--- src/rtl/adc_scan_sequencer_if.sv ---
// ADC handshake and sample-bank write port of the phototransistor scan sequencer.
// The sequencer is the master; the ADC/mux/sample-bank side is the slave.
interface adc_scan_sequencer_if;
    logic [2:0] mux_addr;
    logic       adc_start;
    logic [7:0] adc_data;
    logic       adc_done;
    logic       sample_we;
    logic [2:0] sample_addr;
    logic [7:0] sample_data;

    modport master (
        output mux_addr, adc_start, sample_we, sample_addr, sample_data,
        input  adc_data, adc_done
    );

    modport slave (
        input  mux_addr, adc_start, sample_we, sample_addr, sample_data,
        output adc_data, adc_done
    );
endinterface

--- src/rtl/adc_scan_sequencer.sv ---
// Scans the phototransistor channels through the analog mux, converts each one,
// writes the results to the sample bank and publishes the darkest channel and
// the goalie-move decision once per completed frame.
//
// state      | meaning
// -----------+-------------------------------------------------------------
// IDLE       | parked on channel 0, waiting for enable
// SETTLE     | mux address held while the analog front end settles
// START      | adc_start asserted for START_CYCLES cycles
// CONVERT    | waiting for synchronized done, bounded by CONV_TIMEOUT
// CAPTURE    | sample_we strobe, running minimum update
// NEXT       | advance channel or finish the frame
// FRAME_DONE | frame result visible, frame_valid pulse
module adc_scan_sequencer #(
    parameter int NUM_CH        = 8,
    parameter int SETTLE_CYCLES = 1000,
    parameter int START_CYCLES  = 4,
    parameter int CONV_TIMEOUT  = 20000,
    parameter int THRESHOLD     = 80
) (
    input  logic                 CLK100MHZ,
    input  logic                 resetn,
    input  logic                 enable,
    input  logic                 clear_err,
    adc_scan_sequencer_if.master adc,
    output logic                 frame_valid,
    output logic [2:0]           min_addr,
    output logic [7:0]           min_val,
    output logic                 move_goalie,
    output logic                 timeout_err
);

    localparam int MAX_A   = (SETTLE_CYCLES > START_CYCLES) ? SETTLE_CYCLES : START_CYCLES;
    localparam int MAX_CNT = (MAX_A > CONV_TIMEOUT) ? MAX_A : CONV_TIMEOUT;
    localparam int CNT_W   = $clog2(MAX_CNT + 1);

    localparam logic [CNT_W-1:0] SETTLE_LOAD = CNT_W'(SETTLE_CYCLES - 1);
    localparam logic [CNT_W-1:0] START_LOAD  = CNT_W'(START_CYCLES - 1);
    localparam logic [CNT_W-1:0] CONV_LOAD   = CNT_W'(CONV_TIMEOUT - 1);
    localparam logic [2:0]       LAST_CH     = 3'(NUM_CH - 1);
    // One bit wider than the sample so a threshold of 256 still compares correctly.
    localparam logic [8:0]       THRESH      = 9'(THRESHOLD);

    typedef enum logic [2:0] {
        IDLE, SETTLE, START, CONVERT, CAPTURE, NEXT, FRAME_DONE
    } state_t;

    state_t           state, state_nxt;
    logic [CNT_W-1:0] timer, timer_nxt;
    logic [2:0]       ch, ch_nxt;
    logic             timer_tc;
    logic             conv_done, conv_timeout, commit;

    logic             done_meta, done_sync;
    logic             cap_valid;
    logic [7:0]       run_min;
    logic [2:0]       run_idx;
    logic             run_valid;

    assign timer_tc      = (timer == '0);
    assign adc.mux_addr  = ch;
    assign adc.adc_start = (state == START);
    assign adc.sample_we = (state == CAPTURE);
    assign frame_valid   = (state == FRAME_DONE);

    // State, channel and down-counter registers.
    always_ff @(posedge CLK100MHZ) begin
        if (!resetn) begin
            state <= IDLE;
            timer <= '0;
            ch    <= '0;
        end else begin
            state <= state_nxt;
            timer <= timer_nxt;
            ch    <= ch_nxt;
        end
    end

    // Next-state, timer reload and event decode.
    always_comb begin
        state_nxt    = state;
        timer_nxt    = timer;
        ch_nxt       = ch;
        conv_done    = 1'b0;
        conv_timeout = 1'b0;
        commit       = 1'b0;
        case (state)
            IDLE: begin
                ch_nxt = '0;
                if (enable) begin
                    state_nxt = SETTLE;
                    timer_nxt = SETTLE_LOAD;
                end
            end
            SETTLE: begin
                if (timer_tc) begin
                    state_nxt = START;
                    timer_nxt = START_LOAD;
                end else begin
                    timer_nxt = timer - 1'b1;
                end
            end
            START: begin
                if (timer_tc) begin
                    state_nxt = CONVERT;
                    timer_nxt = CONV_LOAD;
                end else begin
                    timer_nxt = timer - 1'b1;
                end
            end
            CONVERT: begin
                // A done arriving on the last allowed cycle still counts as valid.
                if (done_sync) begin
                    conv_done = 1'b1;
                    state_nxt = CAPTURE;
                end else if (timer_tc) begin
                    conv_timeout = 1'b1;
                    state_nxt    = CAPTURE;
                end else begin
                    timer_nxt = timer - 1'b1;
                end
            end
            CAPTURE: state_nxt = NEXT;
            NEXT: begin
                if (ch == LAST_CH) begin
                    state_nxt = FRAME_DONE;
                    commit    = 1'b1;
                end else begin
                    ch_nxt    = ch + 3'd1;
                    state_nxt = SETTLE;
                    timer_nxt = SETTLE_LOAD;
                end
            end
            FRAME_DONE: begin
                ch_nxt = '0;
                if (enable) begin
                    state_nxt = SETTLE;
                    timer_nxt = SETTLE_LOAD;
                end else begin
                    state_nxt = IDLE;
                end
            end
            default: state_nxt = IDLE;
        endcase
    end

    // Done synchronizer, sample capture, running minimum, frame commit and error flag.
    always_ff @(posedge CLK100MHZ) begin
        if (!resetn) begin
            done_meta       <= 1'b0;
            done_sync       <= 1'b0;
            adc.sample_addr <= '0;
            adc.sample_data <= '0;
            cap_valid       <= 1'b0;
            run_min         <= 8'hFF;
            run_idx         <= '0;
            run_valid       <= 1'b0;
            min_addr        <= '0;
            min_val         <= 8'hFF;
            move_goalie     <= 1'b0;
            timeout_err     <= 1'b0;
        end else begin
            done_meta <= adc.adc_done;
            done_sync <= done_meta;

            if (conv_done || conv_timeout) begin
                adc.sample_data <= conv_done ? adc.adc_data : 8'hFF;
                adc.sample_addr <= ch;
                cap_valid       <= conv_done;
            end

            // First channel seeds the minimum; later ones need a valid, strictly smaller
            // value, or a valid value when everything so far has timed out.
            if (state == CAPTURE) begin
                if ((ch == '0) ||
                    (cap_valid && (!run_valid || (adc.sample_data < run_min)))) begin
                    run_min   <= adc.sample_data;
                    run_idx   <= ch;
                    run_valid <= cap_valid;
                end
            end

            if (commit) begin
                min_val     <= run_min;
                min_addr    <= run_idx;
                move_goalie <= run_valid && ({1'b0, run_min} < THRESH);
            end

            if (conv_timeout) begin
                timeout_err <= 1'b1;
            end else if (clear_err) begin
                timeout_err <= 1'b0;
            end
        end
    end

endmodule

--- src/flat_wrapper.sv ---
// flat-port wrapper written by rule: the top's interface ports become plain ports
module adc_scan_sequencer_flat 
#(
    parameter int NUM_CH        = 8,
    parameter int SETTLE_CYCLES = 1000,
    parameter int START_CYCLES  = 4,
    parameter int CONV_TIMEOUT  = 20000,
    parameter int THRESHOLD     = 80
)
  (CLK100MHZ, resetn, enable, clear_err, frame_valid, min_addr, min_val, move_goalie, timeout_err, adc_mux_addr, adc_adc_start, adc_sample_we, adc_sample_addr, adc_sample_data, adc_adc_data, adc_adc_done);
  adc_scan_sequencer_if adc_i ();
  input  logic CLK100MHZ;
  input  logic resetn;
  input  logic enable;
  input  logic clear_err;
  output logic frame_valid;
  output logic [2:0] min_addr;
  output logic [7:0] min_val;
  output logic move_goalie;
  output logic timeout_err;
  output wire logic [$bits(adc_i.mux_addr)-1:0] adc_mux_addr;
  output wire logic [$bits(adc_i.adc_start)-1:0] adc_adc_start;
  output wire logic [$bits(adc_i.sample_we)-1:0] adc_sample_we;
  output wire logic [$bits(adc_i.sample_addr)-1:0] adc_sample_addr;
  output wire logic [$bits(adc_i.sample_data)-1:0] adc_sample_data;
  input wire logic [$bits(adc_i.adc_data)-1:0] adc_adc_data;
  input wire logic [$bits(adc_i.adc_done)-1:0] adc_adc_done;
  assign adc_mux_addr = adc_i.mux_addr;
  assign adc_adc_start = adc_i.adc_start;
  assign adc_sample_we = adc_i.sample_we;
  assign adc_sample_addr = adc_i.sample_addr;
  assign adc_sample_data = adc_i.sample_data;
  assign adc_i.adc_data = adc_adc_data;
  assign adc_i.adc_done = adc_adc_done;
  adc_scan_sequencer #(.NUM_CH(NUM_CH), .SETTLE_CYCLES(SETTLE_CYCLES), .START_CYCLES(START_CYCLES), .CONV_TIMEOUT(CONV_TIMEOUT), .THRESHOLD(THRESHOLD)) u_core (.CLK100MHZ(CLK100MHZ), .resetn(resetn), .enable(enable), .clear_err(clear_err), .adc(adc_i), .frame_valid(frame_valid), .min_addr(min_addr), .min_val(min_val), .move_goalie(move_goalie), .timeout_err(timeout_err));
endmodule
--- config.mk ---
export PLATFORM = asap7
export DESIGN_NAME = adc_scan_sequencer_flat
export DESIGN_NICKNAME = d
export VERILOG_FILES = /design/src/rtl/adc_scan_sequencer_if.sv /design/src/rtl/adc_scan_sequencer.sv /design/src/flat_wrapper.sv
export SDC_FILE = /design/constraint.sdc
export NUM_CORES = 1
export LEC_CHECK = 0
export BUFFER_PORTS_ARGS = -buffer_cell BUFx2_ASAP7_75t_R
export CAP_MARGIN = 10
export CORE_MARGIN = 1
export CORE_UTILIZATION = 43
export CORNER = BC
export DETAILED_ROUTE_END_ITERATION = 10
export SLEW_MARGIN = 30
export SYNTH_ARGS = -nofsm -noshare
export SYNTH_HDL_FRONTEND = slang
export SYNTH_SLANG_ARGS = --single-unit
--- constraint.sdc ---
# times in ps, capacitances in fF
create_clock -name CLK100MHZ -period 400 [get_ports CLK100MHZ]
set_clock_uncertainty 10 [all_clocks]
set_input_delay 20 -clock CLK100MHZ [delete_from_list [all_inputs] [get_ports CLK100MHZ]]
set_output_delay 20 -clock CLK100MHZ [all_outputs]
set_load 10 [all_outputs]
--- asap7_excerpts/config.mk ---
# Some lines of asap7/config.mk
# A value set with ?= is a default, which the design's own settings replace.
export DONT_USE_CELLS          = *x1p*_ASAP7* *xp*_ASAP7*
export DONT_USE_CELLS          += SDF* ICG*
export IO_PLACER_H             ?= M4
export IO_PLACER_V             ?= M5
export MIN_ROUTING_LAYER       ?= M2
export MIN_CLK_ROUTING_LAYER   ?= M4
export MAX_ROUTING_LAYER       ?= M7
--- asap7_excerpts/tech.lef ---
# Some lines of asap7/lef/asap7_tech_1x_201209.lef
LAYER M2
  TYPE ROUTING ;
  DIRECTION HORIZONTAL ;
  WIDTH 0.018 ;
  PITCH 0.045 0.036 ;
END M2
LAYER M3
  TYPE ROUTING ;
  DIRECTION VERTICAL ;
  PITCH 0.036 ;
  WIDTH 0.018 ;
END M3
LAYER M4
  TYPE ROUTING ;
  DIRECTION HORIZONTAL ;
  PITCH 0.048 ;
  WIDTH 0.024 ;
END M4
LAYER M5
  TYPE ROUTING ;
  DIRECTION VERTICAL ;
  PITCH 0.048 ;
  WIDTH 0.024 ;
END M5
LAYER M6
  TYPE ROUTING ;
  DIRECTION HORIZONTAL ;
  PITCH 0.064 ;
  WIDTH 0.032 ;
END M6
LAYER M7
  TYPE ROUTING ;
  DIRECTION VERTICAL ;
  PITCH 0.064 ;
  WIDTH 0.032 ;
  TYPE ROUTING ;
  DIRECTION VERTICAL ;
END M7
# Some lines of asap7/lef/asap7sc7p5t_28_R_1x_220121a.lef
SITE asap7sc7p5t
  CLASS CORE ;
  SIZE 0.054 BY 0.270 ;
END asap7sc7p5t
--- asap7_excerpts/setRC.tcl ---
# Some lines of asap7/setRC.tcl
# kohm/um and fF/um, for estimates until the routed wires are extracted.
set_layer_rc -layer M2 -resistance 4.62311E-02 -capacitance 1.84542E-01
set_layer_rc -layer M3 -resistance 3.63251E-02 -capacitance 1.53955E-01
set_layer_rc -layer M4 -resistance 2.03083E-02 -capacitance 1.89434E-01
set_layer_rc -layer M5 -resistance 1.93005E-02 -capacitance 1.71593E-01
set_layer_rc -layer M6 -resistance 1.18619E-02 -capacitance 1.76146E-01
set_layer_rc -layer M7 -resistance 1.25311E-02 -capacitance 1.47030E-01
set_wire_rc -signal -resistance 3.23151E-02 -capacitance 1.73323E-01
set_wire_rc -clock -resistance 5.13971E-02 -capacitance 1.44549E-01
--- asap7_excerpts/cells.lib ---
/* Parts of the Liberty data used for synthesis and timing (excerpt, values as in the source). It
   holds, for a selection of cell families, the type with the most total area after synthesis (run
   1). Some cells of the worst setup path after synthesis (run 1) are included. Some of that path's
   arcs have their delay table, in full. Where several tables fit an arc's edges, the slowest sets
   its delay; tables that set no delay on this path are left out. All files have the units and
   conditions of the first. Other cells, attributes and tables are omitted. */
/* asap7/lib/NLDM/asap7sc7p5t_AO_RVT_FF_nldm_211120.lib.gz */
library (asap7sc7p5t_AO_RVT_FF_nldm_211120) {
  delay_model : table_lookup;
  capacitive_load_unit (1,ff);
  leakage_power_unit : "1pW";
  time_unit : "1ps";
  voltage_unit : "1V";
  nom_temperature : 0;
  nom_voltage : 0.77;
  operating_conditions (PVT_0P77V_0C) {
    process : 1;
    temperature : 0;
    voltage : 0.77;
  }
  lu_table_template (delay_template_7x7_x1) {
    variable_1 : input_net_transition;
    variable_2 : total_output_net_capacitance;
  }
  cell (AO221x1_ASAP7_75t_R) {
    area : 0.1458;
    pin (Y) {
      direction : output;
      function : "(A1 * A2) + (B1 * B2) + (C)";
      timing () {
        related_pin : "B1";
        timing_sense : positive_unate;
        timing_type : combinational;
        when : "(A1 * !A2 * B2 * !C)";
        cell_fall (delay_template_7x7_x1) {
          index_1 ("5, 10, 20, 40, 80, 160, 320");
          index_2 ("0.72, 1.44, 2.88, 5.76, 11.52, 23.04, 46.08");
          values ( \
            "18.9433, 21.4987, 25.7485, 33.1131, 46.804, 73.5216, 126.769", \
            "20.1739, 22.728, 26.9718, 34.3538, 48.0323, 74.7578, 128.008", \
            "22.983, 25.516, 29.7602, 37.0739, 50.7698, 77.4887, 130.735", \
            "27.4806, 30.0588, 34.447, 41.9066, 55.4943, 82.2339, 135.474", \
            "33.7214, 36.3988, 40.7846, 48.3255, 62.1979, 89.0992, 142.342", \
            "42.3718, 45.2778, 49.8501, 57.498, 71.3499, 98.2934, 151.897", \
            "54.7402, 57.9834, 62.9712, 70.942, 84.9556, 111.766, 165.173" \
          );
        }
      }
    }
    pin (A1) {
      direction : input;
      capacitance : 0.524398;
    }
    pin (A2) {
      direction : input;
      capacitance : 0.490212;
    }
    pin (B1) {
      direction : input;
      capacitance : 0.570435;
    }
    pin (B2) {
      direction : input;
      capacitance : 0.537586;
    }
    pin (C) {
      direction : input;
      capacitance : 0.534412;
    }
  }
}
/* asap7/lib/NLDM/asap7sc7p5t_OA_RVT_FF_nldm_211120.lib.gz */
library (asap7sc7p5t_OA_RVT_FF_nldm_211120) {
  lu_table_template (delay_template_7x7_x1) {
    variable_1 : input_net_transition;
    variable_2 : total_output_net_capacitance;
  }
  cell (OA211x2_ASAP7_75t_R) {
    area : 0.11664;
    leakage_power () {
      value : 109.87;
    }
    pin (Y) {
      direction : output;
      function : "(A1 * B * C) + (A2 * B * C)";
      timing () {
        related_pin : "B";
        timing_sense : positive_unate;
        timing_type : combinational;
        when : "(A1 * A2 * C)";
        cell_fall (delay_template_7x7_x1) {
          index_1 ("5, 10, 20, 40, 80, 160, 320");
          index_2 ("1.44, 2.88, 5.76, 11.52, 23.04, 46.08, 92.16");
          values ( \
            "25.5709, 28.4498, 33.0229, 40.6906, 54.6497, 81.6411, 135.344", \
            "27.1545, 30.0301, 34.6137, 42.2793, 56.2518, 83.2508, 136.919", \
            "30.2822, 33.1619, 37.7473, 45.4664, 59.4371, 86.4662, 140.152", \
            "37.2423, 40.0897, 44.6696, 52.339, 66.1468, 93.1346, 146.809", \
            "48.6831, 51.7503, 56.5542, 64.3494, 78.3568, 105.297, 158.872", \
            "65.2794, 68.6959, 73.9071, 82.1731, 96.3258, 123.216, 176.919", \
            "90.0987, 93.9446, 99.7867, 108.586, 123.282, 150.49, 204.032" \
          );
        }
      }
    }
    pin (A1) {
      direction : input;
      capacitance : 0.541166;
    }
    pin (A2) {
      direction : input;
      capacitance : 0.570419;
    }
    pin (B) {
      direction : input;
      capacitance : 0.437017;
    }
    pin (C) {
      direction : input;
      capacitance : 0.447261;
    }
  }
}
/* asap7/lib/NLDM/asap7sc7p5t_SIMPLE_RVT_FF_nldm_211120.lib.gz */
library (asap7sc7p5t_SIMPLE_RVT_FF_nldm_250407) {
  cell (NAND2x1_ASAP7_75t_R) {
    area : 0.08748;
    cell_leakage_power : 73.0228;
    leakage_power () {
      value : 73.0228;
    }
    pin (Y) {
      direction : output;
      function : "(!A) + (!B)";
    }
    pin (A) {
      direction : input;
      capacitance : 1.07898;
    }
    pin (B) {
      direction : input;
      capacitance : 1.08055;
    }
  }
}
/* asap7/lib/NLDM/asap7sc7p5t_SEQ_RVT_FF_nldm_220123.lib */
library (asap7sc7p5t_SEQ_RVT_FF_nldm_220123) {
  lu_table_template (delay_template_7x7) {
    variable_1 : input_net_transition;
    variable_2 : total_output_net_capacitance;
  }
  cell (DFFHQNx1_ASAP7_75t_R) {
    area : 0.2916;
    leakage_power () {
      value : 150.698;
    }
    pin (QN) {
      direction : output;
      function : "IQN";
      timing () {
        related_pin : "CLK";
        timing_sense : non_unate;
        timing_type : rising_edge;
        cell_rise (delay_template_7x7) {
          index_1 ("5, 10, 20, 40, 80, 160, 320");
          index_2 ("0.72, 1.44, 2.88, 5.76, 11.52, 23.04, 46.08");
          values ( \
            "33.7549, 37.0862, 42.5329, 51.6495, 67.6078, 98.0141, 158.312", \
            "35.3278, 38.6193, 44.0722, 53.2093, 69.1807, 99.5755, 159.863", \
            "37.8917, 41.225, 46.6707, 55.7888, 71.7458, 102.15, 162.447", \
            "41.5975, 44.9369, 50.3807, 59.4977, 75.4545, 105.863, 166.15", \
            "46.4214, 49.7606, 55.2055, 64.3239, 80.2705, 110.691, 170.977", \
            "52.6827, 56.0193, 61.4665, 70.5944, 86.5556, 116.977, 177.287", \
            "60.1412, 63.481, 68.9239, 78.0464, 94.0076, 124.42, 184.711" \
          );
        }
      }
    }
    pin (CLK) {
      direction : input;
      capacitance : 0.52201;
    }
    pin (D) {
      direction : input;
      capacitance : 0.62135;
    }
    ff (IQN,IQNN) {
      clocked_on : "CLK";
      next_state : "!D";
    }
  }
}
# ---- Word level (Yosys, flattened, before mapping)
# Cells that the tools add are included.
# W data, S select, Z words.
dict set report totals {
  regBits 60
  out_inout_bits 30
  in_bits 13
  elab_cells 78
}
dict set report classes {
  muxes 27
  n_addsub 2
  reduce_logical 17
  magnitude_cmp 2
  eq_ne 15
}
# cell n
set ops {}
lappend ops {{$mux W15} 6}
lappend ops {{$pmux W15 S5} 1}
lappend ops {{$mux W3} 7}
lappend ops {{$pmux W3 S7} 1}
lappend ops {{$logic_not A15 Y1} 1}
lappend ops {{$sub A15 B1 Y15 const B} 1}
lappend ops {{$eq A3 B3 Y1 const B} 4}
lappend ops {{$mux W1} 10}
lappend ops {{$lt A8 B7 Y1 const B} 1}
lappend ops {{$lt A8 B8 Y1} 1}
lappend ops {{$mux W8} 1}
lappend ops {{$ne A2 B2 Y1 const B} 4}
lappend ops {{$eq A3 B2 Y1 const B} 2}
lappend ops {{$logic_not A3 Y1} 2}
lappend ops {{$ne A2 B1 Y1 const B} 3}
lappend ops {{$pmux W3 S2} 1}
lappend ops {{$reduce_and A5 Y1} 1}
lappend ops {{$reduce_bool A5 Y1} 1}
lappend ops {{$reduce_and A2 Y1} 2}
lappend ops {{$reduce_and A4 Y1} 1}
lappend ops {{$reduce_bool A2 Y1} 2}
lappend ops {{$add A3 B1 Y3 const B} 1}
lappend ops {{$eq A3 B1 Y1 const B} 1}
lappend ops {{$logic_or A1 B1 Y1} 3}
lappend ops {{4 further kinds} 5}

# ---- Longest topological paths before layout
# Gate-level depths: netlist (run 1).
dict set report depth {
  depth_word 5
  depth_mapped 10
  depth_no_buf 6
}

# ---- Worst setup path before layout (run 1)
# Ideal clock, no wire load.
dict set report synth_path {
  kind {register to register}
  startpoint {register u_core.adc.sample_data[5] (netlist name)}
  endpoint {register u_core.run_idx[0]}
  path_stages_with_launch 8
  setup_ps 10.1
  period_less_slack_ps 255.0
  t_required_ps 379.9
  path_slack_ps 145.0
  arrival_ps 234.9
  path_buffers 1
  cell_sequence {DFFHQNx1 > INVx1 > AO221x1 > OR4x1 > AO221x1 > BUFx2 > AO221x1 > OA211x2}
}
dict set report synth_between {
  elab_chain_len 5
}
# element line
set synth_rtl {}
lappend synth_rtl {{$lt A8 B8 Y1} adc_scan_sequencer.sv:176} ;# (cap_valid && (!run_valid || (adc.sample_data < run_min)))) begin
lappend synth_rtl {{$logic_or A1 B1 Y1} adc_scan_sequencer.sv:176}
lappend synth_rtl {{$logic_and A1 B1 Y1} adc_scan_sequencer.sv:176}
lappend synth_rtl {{$logic_or A1 B1 Y1} adc_scan_sequencer.sv:175} ;# if ((ch == '0) ||
lappend synth_rtl {{$reduce_and A2 Y1 (no line)} n/a}
lappend synth_rtl {{end signal, assigned} adc_scan_sequencer.sv:178} ;# run_idx <= ch;
lappend synth_rtl {{end, declared} adc_scan_sequencer.sv:57} ;# logic [2:0] run_idx;
# No other way between the ends.
# A chain may end at the register's enable or synchronous reset.

# ---- Worst setup path in the final report (run 1)
dict set report layout_path {
  startpoint {register u_core.state[1]}
  endpoint {register u_core.timer[9]}
}
dict set report layout_between {
  elab_chain_len 4
  word_cells_on_any_way 14
  cone_classes {eq/ne: 9; mux: 1; reduce/logical: 4}
}
# element line
set layout_rtl {}
lappend layout_rtl {{start, declared} adc_scan_sequencer.sv:48} ;# state_t state, state_nxt;
lappend layout_rtl {{start signal, assigned} adc_scan_sequencer.sv:73} ;# state <= state_nxt;
lappend layout_rtl {{$eq A3 B3 Y1 or $logic_not A3 Y1 (tied branches)} adc_scan_sequencer.sv:87} ;# case (state)
lappend layout_rtl {{$reduce_or A2 Y1 (no line)} n/a}
lappend layout_rtl {{$reduce_bool A5 Y1 (no line) or $ne A2 B1 Y1 (tied branches)} n/a}
lappend layout_rtl {{$reduce_and A5 Y1 (no line)} n/a}
lappend layout_rtl {{end signal, assigned} adc_scan_sequencer.sv:74} ;# timer <= timer_nxt;
lappend layout_rtl {{end, declared} adc_scan_sequencer.sv:49} ;# logic [CNT_W-1:0] timer, timer_nxt;
# Several ways; a longest one is shown, not always the timed one.

# ---- Use of the excerpt's cells after synthesis (run 1)
# lib_cell n area_um2
set synth_cells_by_type {}
lappend synth_cells_by_type {DFFHQNx1 60 17.496}
lappend synth_cells_by_type {NAND2x1 53 4.636}
lappend synth_cells_by_type {OA211x2 26 3.033}
lappend synth_cells_by_type {AO221x1 14 2.041}
lappend synth_cells_by_type {{types not in the excerpt (28)} 238 20.485}
lappend synth_cells_by_type {total 391 47.691}

# ---- Cell delays on the worst setup path before layout (run 1)
# Ideal clock, no wire load.
dict set report synth_launch {
  kind {register to register}
  launch_clk_at_ps 0.0
}
# lib_cell arc edges in_slew_ps load_fF cell_delay_ps t_out_ps
set synth_path_arcs {}
lappend synth_path_arcs {DFFHQNx1 CLK->QN rise->rise 0.0 2.84 40.8 40.8}
lappend synth_path_arcs {INVx1 A->Y rise->fall 25.7 12.78 39.2 80.0}
lappend synth_path_arcs {AO221x1 B1->Y fall->fall 64.8 0.63 31.0 111.0}
lappend synth_path_arcs {OR4x1 D->Y fall->fall 9.5 0.53 25.5 136.5}
lappend synth_path_arcs {AO221x1 C->Y fall->fall 9.0 2.82 28.5 165.0}
lappend synth_path_arcs {BUFx2 A->Y fall->fall 19.5 5.70 23.9 189.0}
lappend synth_path_arcs {AO221x1 B1->Y fall->fall 17.3 0.43 21.2 210.2}
lappend synth_path_arcs {OA211x2 B->Y fall->fall 7.4 0.62 24.7 234.9}
dict set report synth_capture {
  arrival_ps 234.9
  t_required_ps 379.9
  path_slack_ps 145.0
}

==> impl_metrics.csv, run 1 <==
group,metric,value,unit
outcome,outcome,"complete, no violations",
clock_network,clkLatencyLatePin,46,ps
placed_design,pre_cts_ws,85.72,ps
global_routing,grt_overflow,0,
synthesis,synth_area,47.69,sq um
sta,worst_pin_slew,113.2,ps
global_routing,grt_max_degree,41,
routing,via_per_inst,6.797,
sta,rsz0062_at_grt,"no",
die,die_y,12.53,microns
die,core-area,107.5,sq um
worst_setup_path,worstReg2RegEnd,"u_core.timer[9]$_SDFFE_PN0P_",
routing,routedWlPerCell,1.826,microns
clock_network,cts_setup_buffers,0,
clock_network,cts-root-buf,"BUFx2",
worst_setup_path,crit_type,"reg2reg",
placed_design,portBuffers,42,
synthesis,yosys_warnings,1,
finish,antennaDiodeCount,0,
routing,postRouteAntennaNets,0,
worst_setup_path,crit_path_end_kind,"flip-flop",
synthesis,ys_seq_area_frac,0.3669,
hold_path,hp-class,"in2reg",
worst_setup_path,critPathMaxFanout,19,
clock_network,htree_levels,3,
run,cap_violations,0,
clock_network,cts_sinks,60,
clock_network,clk_pin_slew_worst_paths,24,ps
synthesis,yosysTopAreaCellShare,0.3669,
finish,syn_to_final_growth,13.33,%
synthesis,synth-async-reset-ratio,0,
clock_network,clk_path_buf_depth,2,
clock_network,cts_tree,"done",
synthesis,synth-seq-cells,60,
sta,maxSlewViolCount,0,
routing,route.m4.wl,70,microns
synthesis,synth_area_per_cell,0.1220,sq um
clock_network,cts_resized,0,
finish,final_common_cell,"BUFx2",
die,ios,43,
sta,setup-violations-final,0,
global_routing,grt_usage,0.07816,
sta,tns,0,ps
die,die-area,157.0,sq um
pwr,total_power,480.2,uW
worst_setup_path,crit_end,"u_core.timer[9]$_SDFFE_PN0P_",
sta,clock.fmax,3197,MHz
pwr,p_per_area,8885,nW/um^2
pwr,irDropWorstVdd,3.189,mV
finish,final_nets,455,
routing,wl_m3,436,microns
die,die_x,12.53,microns
global_routing,grt_pass1_wl,1.562,mm
routing,drtIter0Drc,133,
sta,finalHoldViolations,0,
routing,top_layer,"M5",
clock_network,hold_buffers,21,
synthesis,synth_top_cells_by_area,"DFFHQNx1, NAND2x1, OA211x2, AO21x1, INVx1",
die,initial_core_util,0.4437,
synthesis,synth_ff_type,"DFFHQNx1",
sta,relSlewSlack,0.6462,
sta,period_needed,312.8,ps
synthesis,yosysTopAreaCell,"DFFHQNx1",
placed_design,hpwl,667,microns
sta,setup_ws,87.18,ps
die,rows,38,
worst_setup_path,cp-startpoint,"u_core.state[1]$_SDFFE_PN0P_",
finish,drive_gt1_frac,0.3490,
routing,drt_pass1_iterations,4,
pwr,leakage,0.03489,uW
routing,vias,3555,
synthesis,syn_inst,391,
synthesis,synth_cell_types,32,
worst_setup_path,critPathLaunchType,"flip-flop",
hold_path,whs_path_depth,5,
clock_network,cts_buffers,9,
finish,mostFrequentLayoutCells,"BUFx2, DFFHQNx1, INVx1, NAND2x1, AO21x1",
placed_design,globalplace.congestion,0.5483,
routing,drt-total-wl,955,microns
worst_setup_path,crit_arrival,347,ps
routing,wl_m2,418,microns
routing,drc,0,
worst_setup_path,reg2reg_from,"u_core.state[1]$_SDFFE_PN0P_",
global_routing,grt_pass1_vias,3274,
sta,post-route-period-util,0.7820,
worst_setup_path,reg2reg_depth,7,
synthesis,synth_fp_nets,404,
worst_setup_path,critPathRequiredTime,435,ps
worst_setup_path,regToRegSetupSlack,87,ps
==> synth_stat cells, drive strengths merged, types with 6 or more instances <==
master   n
AND2    23
AND3    13
AND4     6
AO21    32
AO221   14
AO32     9
AOI21    6
BUF     26
DFFHQN  60
INV     54
NAND2   53
NOR2     8
OA21    16
OA211   26
OAI21    8
OR3     12
==> worst min path at each step <==
stage / startpoint / endpoint / slack (ps)
2_1_floorplan: adc_adc_done / u_core.done_meta$_SDFF_PN0_ / 13
3_3_place_gp: u_core.done_meta$_SDFF_PN0_ / u_core.done_sync$_SDFF_PN0_ / 23
3_5_place_dp: u_core.done_meta$_SDFF_PN0_ / u_core.done_sync$_SDFF_PN0_ / 23
4_1_cts: clear_err / u_core.timeout_err$_SDFFE_PN0P_ / 4
5_1_grt: adc_adc_data[4] / u_core.adc.sample_data[4]$_SDFFE_PN0P_ / 2
6_report: clear_err / u_core.timeout_err$_SDFFE_PN0P_ / 5
==> sequential cells by signal (all words and copies together) (netlist names) <==
name / flops
u_core.move_goalie: 1
u_core.adc.sample_addr: 3
u_core.adc.mux_addr: 3
u_core.min_addr: 3
u_core.done_meta: 1
u_core.done_sync: 1
u_core.timer: 15
u_core.adc.sample_data: 8
u_core.state: 3
u_core.run_idx: 3
u_core.cap_valid: 1
u_core.run_min: 8
u_core.timeout_err: 1
u_core.run_valid: 1
u_core.min_val: 8
==> cell families after synthesis <==
logic type / share of synthesized area
buffers and inverters: 0.09416
XOR/XNOR: 0.01345
flip-flops: 0.3669
AND/OR/NAND/NOR: 0.2385
adder cells (fa/ha/maj): 0.005503
AO/OA/AOI/OAI: 0.2816
==> worst max-delay path, cell delays in order, from the launching register on <==
cell and delay, ps:
DFFHQNx1 62, INVx1 43, OR4x1 34, BUFx3 24
OA211x2 39, OA21x2 32, OA211x2 40, AO32x1 23
==> area by class of cell <==
cell class | count | area [sq um]
Multi-Input combinational cell | 251 | 25.70
Timing Repair Buffer | 66 | 4.855
Sequential cell | 60 | 17.50
Clock inverter | 3 | 0.2187
Tap cell | 76 | 2.216
Clock buffer | 13 | 1.196
Inverter | 54 | 2.362
Fill cell | 589 | 53.44
==> layer usage <==
layer	GRT usage	vias up
M7	0	-
M6	0	0
M5	0.02908	0
M4	0.02161	43
M3	0.1422	162
M2	0.1917	1891
M1	-	1459
==> power breakdown <==
part           switching [uW]  internal [uW]  leakage, uW
clock                    87.4           65.6     0.000984
combinational            46.5           39.9       0.0247
sequential               7.46            233      0.00917
==> metrics by stage <==
step / std cells / area, sq um / hold slack, ps / util
after floorplan: 391 / 47.69 / 12.96 / -
after global placement: 486 / 51.10 / 23.07 / 0.4754
after detailed placement: 486 / 51.10 / 23.43 / 0.4754
after CTS: 523 / 54.05 / 3.729 / 0.5028
after global routing: 523 / 54.05 / 1.860 / 0.5028
final: 523 / 54.05 / 5.066 / 0.5028
No activity file was read; power rests on OpenSTA's default activity.
==> run 2: changes to the inputs <==
--- a/config.mk
+++ b/config.mk
@@ -11,6 +11,7 @@
 export CORE_UTILIZATION = 43
 export CORNER = BC
 export DETAILED_ROUTE_END_ITERATION = 10
+export PLACE_DENSITY = 0.66
 export SLEW_MARGIN = 30
 export SYNTH_ARGS = -nofsm -noshare
 export SYNTH_HDL_FRONTEND = slang
==> constraint.sdc (replaced) <==
# times in ps, capacitances in fF
create_clock -name CLK100MHZ -period 260 [get_ports CLK100MHZ]
set_clock_uncertainty 10 [all_clocks]
set_input_delay 13 -clock CLK100MHZ [delete_from_list [all_inputs] [get_ports CLK100MHZ]]
set_output_delay 13 -clock CLK100MHZ [all_outputs]
set_load 10 [all_outputs]
==> impl_metrics.csv, run 2 (synthesized netlist as in run 1, its figures left out) <==
group,metric,value,unit
outcome,outcome,"complete, no violations",
global_routing,grt_max_degree,68,
sta,finalHoldViolations,0,
sta,relSlewSlack,0.6875,
sta,tns,0,ps
finish,antennaDiodeCount,0,
die,die_y,12.53,microns
hold_path,whs_path_depth,4,
die,rows,38,
placed_design,pre_cts_ws,21.98,ps
sta,worst_pin_slew,100.0,ps
sta,rsz0062_at_grt,"no",
finish,drive_gt1_frac,0.3887,
worst_setup_path,reg2reg_from,"u_core.timer[4]$_SDFFE_PN0P_",
worst_setup_path,crit_type,"reg2reg",
finish,final_cells,552,
worst_setup_path,reg2reg_depth,7,
clock_network,cts_tree,"done",
clock_network,clk_path_buf_depth,2,
die,ios,43,
global_routing,grt_pass1_vias,3539,
finish,largest_reg_flops,15,
global_routing,grt_overflow,0,
placed_design,hpwl,690.4,microns
global_routing,grt_pass1_wl,1.566,mm
sta,clock.fmax,4185,MHz
worst_setup_path,critPathLaunchType,"flip-flop",
die,initial_core_util,0.4437,
die,die-area,157.0,sq um
routing,drtIter0Drc,208,
finish,final_nets,485,
clock_network,htree_levels,3,
run,cap_violations,0,
placed_design,portBuffers,42,
finish,final_common_cell,"BUFx2",
worst_setup_path,crit_path_end_kind,"flip-flop",
hold_path,hp-class,"in2reg",
clock_network,cts-root-buf,"BUFx2",
global_routing,use_m3,0.1580,
worst_setup_path,critPathMaxFanout,12,
global_routing,grt_usage,0.07825,
sta,maxSlewViolCount,0,
hold_path,hold_start,"resetn",
finish,fill_cells,601,
sta,setup_ws,21.06,ps
finish,fin_util,0.5254,
routing,drt-total-wl,968,microns
sta,post-route-period-util,0.9190,
sta,hold_slack,2.995,ps
worst_setup_path,critPathRequiredTime,283,ps
die,core-area,107.5,sq um
placed_design,globalplace.congestion,0.5642,
sta,setup-violations-final,0,
routing,via_per_inst,6.875,
routing,drc,0,
routing,routedWlPerCell,1.754,microns
worst_setup_path,regToRegSetupSlack,21,ps
placed_design,dp_cells,506,
global_routing,top_usage_layer,"M2",
pwr,leakage,0.03800,uW
clock_network,cts_buffers,9,
clock_network,clk_pin_slew_worst_paths,22,ps
hold_path,holdPathEnd,"u_core.cap_valid$_SDFFE_PN0P_",
pwr,p_per_area,12960,nW/um^2
die,die_x,12.53,microns
worst_setup_path,crit_arrival,262,ps
clock_network,cts_setup_buffers,0,
pwr,irDropWorstVdd,4.716,mV
worst_setup_path,worstReg2RegEnd,"u_core.timer[6]$_SDFFE_PN0P_",
routing,postRouteAntennaNets,0,
routing,vias,3795,
finish,mostFrequentLayoutCells,"BUFx2, DFFHQNx1, INVx1, NAND2x1, AO21x1",
sta,period_needed,238.9,ps
finish,top_register,"u_core.timer",
routing,drt_pass1_iterations,4,
clock_network,cts_sinks,60,
clock_network,clkLatencyLatePin,45,ps
finish,syn_to_final_growth,18.40,%
global_routing,m4_usage,0.02266,
global_routing,gr-usage-m2,0.1747,
run 2: changes by cell type in the layout (fill, tap and decap cells not counted), sizes merged:
cell	before	now
INV	57	55
BUF	79	110
run 2: power breakdown:
group / switching [uW] / internal [uW]
Sequential: 9.53 / 359
Combinational: 75.5 / 65.7
Clock: 125 / 97.3
Total: 210 / 522
run 2: worst max-delay path, stage by stage, from the launching register on:
cell      delay (ps)
DFFHQNx1          50
AND4x1            34
AND3x1            29
NAND2x1           15
OA21x2            35
BUFx3             25
AND2x2            16
AOI221x1          11
run 2: metal layers:
layer / wire, microns / vias to the layer above
M1: - / 1518
M2: 383 / 2066
M3: 486 / 174
M4: 67 / 37
M5: 32 / 0
M6: 0 / 0
M7: 0 / -
run 2: worst max-delay path by stage:
| stage | start | end | slack [ps] |
|---|---|---|---|
| final | u_core.timer[4]$_SDFFE_PN0P_ | u_core.timer[6]$_SDFFE_PN0P_ | 21 |
| after global placement | u_core.adc.sample_data[5]$_SDFFE_PN0P_ | u_core.run_valid$_SDFFE_PN0P_ | 24 |
| after floorplan | u_core.adc.sample_data[5]$_SDFFE_PN0P_ | u_core.run_idx[0]$_SDFFE_PN0P_ | 5 |
| after global routing | u_core.timer[4]$_SDFFE_PN0P_ | u_core.timer[6]$_SDFFE_PN0P_ | 13 |
| after CTS | u_core.timer[4]$_SDFFE_PN0P_ | u_core.timer[6]$_SDFFE_PN0P_ | 21 |
| after detailed placement | u_core.adc.sample_data[5]$_SDFFE_PN0P_ | u_core.run_valid$_SDFFE_PN0P_ | 22 |
run 2: layout make-up:
| class | instances | area [sq um] | share of cell area |
|---|---|---|---|
| timing repair buffer | 96 | 7.392 | 0.1309 |
| sequential | 60 | 17.50 | 0.3098 |
| clock buffer | 14 | 1.225 | 0.02169 |
| tap | 76 | 2.216 | 0.03925 |
| inverter | 54 | 2.362 | 0.04183 |
| multi-input combinational | 251 | 25.70 | 0.4552 |
| clock inverter | 1 | 0.07290 | 0.001291 |
run 2: timing repair:
| item | in CTS | in global routing |
|---|---|---|
| hold buffers | 31 | 0 |
| gates resized for setup | 0 | 0 |
| hold endpoints to repair | 21 | 0 |
run 2: metrics by stage:
step	cell area (sq um)	total power (uW)
finish	56.47	731.7
global route	56.47	748.7
CTS	56.47	732.6
detailed placement	52.91	515.2
global placement	52.91	513.9
floorplan	47.69	499.2
==> run 3: changes to the inputs <==
--- a/config.mk
+++ b/config.mk
@@ -7,11 +7,13 @@
 export LEC_CHECK = 0
 export BUFFER_PORTS_ARGS = -buffer_cell BUFx2_ASAP7_75t_R
 export CAP_MARGIN = 10
+export CORE_ASPECT_RATIO = 1.4
 export CORE_MARGIN = 1
-export CORE_UTILIZATION = 43
+export CORE_UTILIZATION = 45
 export CORNER = BC
 export DETAILED_ROUTE_END_ITERATION = 10
-export PLACE_DENSITY = 0.66
+export MAX_ROUTING_LAYER = M5
+export PLACE_DENSITY = 0.68
 export SLEW_MARGIN = 30
 export SYNTH_ARGS = -nofsm -noshare
 export SYNTH_HDL_FRONTEND = slang
==> impl_metrics.csv, run 3 (synthesized netlist as in run 1, its figures left out) <==
group,metric,value,unit
run,cap_violations,0,
sta,hold_slack,0.8464,ps
routing,drtIter0Drc,184,
pwr,pwr-share-comb,0.165,
finish,mostFrequentLayoutCells,"BUFx2, DFFHQNx1, INVx1, NAND2x1, AO21x1",
sta,setup-violations-final,0,
clock_network,cts_tree,"done",
routing,vias,3730,
pwr,swShare,0.2533,
pwr,pwr-share-clk,0.400,
clock_network,cts_setup_buffers,0,
worst_setup_path,crit_type,"reg2out",
sta,worst_pin_slew,70.40,ps
sta,maxSlewViolCount,0,
clock_network,cts-root-buf,"BUFx4",
global_routing,grt_usage,0.1029,
routing,via_per_inst,6.625,
finish,antennaDiodeCount,0,
global_routing,grt_pass1_vias,3444,
die,initial_core_util,0.4646,
clock_network,clk_pin_slew_worst_paths,16,ps
finish,drive_gt1_frac,0.3874,
finish,fin_util,0.5615,
routing,drt_pass1_iterations,4,
die,rows,44,
clock_network,cts_sinks,60,
clock_network,htree_levels,3,
routing,routedWlPerCell,1.677,microns
global_routing,grt_pass1_wl,1.525,mm
pwr,irDropWorstVdd,4.551,mV
global_routing,grt_max_degree,43,
finish,final_common_cell,"BUFx2",
placed_design,portBuffers,42,
sta,tns,0,ps
worst_setup_path,crit_path_end_kind,"output port",
finish,fill_cells,565,
sta,clock.fmax,4061,MHz
worst_setup_path,critPathRequiredTime,237,ps
pwr,p_sw,216.3,uW
worst_setup_path,cp-startpoint,"u_core.state[0]$_SDFFE_PN0P_",
routing,wl_m2,342,microns
finish,final_nets,483,
hold_path,hold_start,"adc_adc_data[6]",
hold_path,hp-class,"in2reg",
sta,relSlewSlack,0.7800,
sta,post-route-period-util,0.9472,
global_routing,grt_overflow,0,
routing,postRouteAntennaNets,0,
routing,drc,0,
finish,final_area,57.63,sq um
placed_design,dpl_cell_area,53.32,sq um
finish,multi_input_comb_area,25.70,sq um
routing,route.m4.wl,66,microns
finish,syn_to_final_growth,20.85,%
die,die_x,10.70,microns
finish,largest_reg_flops,15,
placed_design,hpwl,702.4,microns
clock_network,clk_path_buf_depth,2,
worst_setup_path,reg2reg_from,"u_core.adc.sample_data[5]$_SDFFE_PN0P_",
die,ios,43,
finish,regArea,17.50,sq um
routing,wl_m3,500,microns
die,die-area,151.7,sq um
worst_setup_path,critPathLaunchType,"flip-flop",
worst_setup_path,critPathMaxFanout,15,
pwr,power_frac_seq,0.434,
pwr,leakage,0.03888,uW
routing,drt-total-wl,944,microns
sta,period_needed,246.3,ps
pwr,p_per_area,14820,nW/um^2
die,die_y,14.18,microns
placed_design,globalplace.congestion,0.6071,
sta,rsz0062_at_grt,"no",
outcome,outcome,"complete, no violations",
pwr,intPower,637.5,uW
clock_network,cts_buffers,9,
sta,finalHoldViolations,0,
finish,top_register,"u_core.timer",
die,core-area,102.6,sq um
worst_setup_path,crit_arrival,223,ps
clock_network,clkLatencyLatePin,46,ps
[run 3: changes by cell type in the layout (fill, tap and decap cells not counted)]
cell / delta
BUFx24: +1
BUFx3: -1
BUFx12: +1
BUFx4f: +1
BUFx6f: +1
BUFx2: -13
BUFx4: +9
[run 3: per-stage QoR]
stage	setup WS, ps	power [uW]	cells
3_3_place_gp	23.37	515.2	518
5_1_grt	8.501	874.7	563
6_report	13.73	853.9	563
3_5_place_dp	21.08	516.2	518
2_1_floorplan	5.028	499.2	391
4_1_cts	15.77	856.3	562
[run 3: cell type report]
type                    instances  share of cell area
inverters                      54             0.04098
clock buffers                  15             0.03693
clock inverters                 1            0.001265
multi-input cells             251              0.4460
repair buffers                 94              0.1267
flip-flops and latches         60              0.3036
well taps                      88             0.04452
[run 3: power groups by stage]
stage               logic (uW)  registers, uW  clock network, uW
floorplan                  118            381                  0
global placement           132            383                  0
detailed placement         133            383                  0
CTS                        141            371                345
global route               147            371                357
finish                     141            371                342
[run 3: path summary, 6_finish.rpt]
kind | to | slack (ps) | depth (start not counted)
setup / recovery | adc_sample_we | 14 | 5
hold / removal | u_core.adc.sample_data[6]$_SDFFE_PN0P_ | 0.8 | 4
setup reg to reg | u_core.run_idx[2]$_SDFFE_PN0P_ | 23 | 6
hold reg to reg | u_core.done_sync$_SDFF_PN0_ | 23 | 1
[run 3: routing by layer]
metal,vias to the layer above,track usage,part of all wire
M1,1515,-,-
M2,1976,0.1595,0.36
M3,198,0.1714,0.53
M4,41,0.02179,0.070
M5,0,0.02887,0.035
M6,0,-,0
M7,-,-,0
[run 3: repair_timing]
action / CTS / global route
resized for setup: 0 / 0
hold buffers: 28 / 1
endpoints found under the hold margin: 15 / 1
[run 3: worst max-delay path, cell delays in order, from the launching register on]
cell and delay, ps:
DFFHQNx1 50, BUFx3 26, NAND2x1 27, NOR2x1 15, BUFx3 24, BUFx2 30
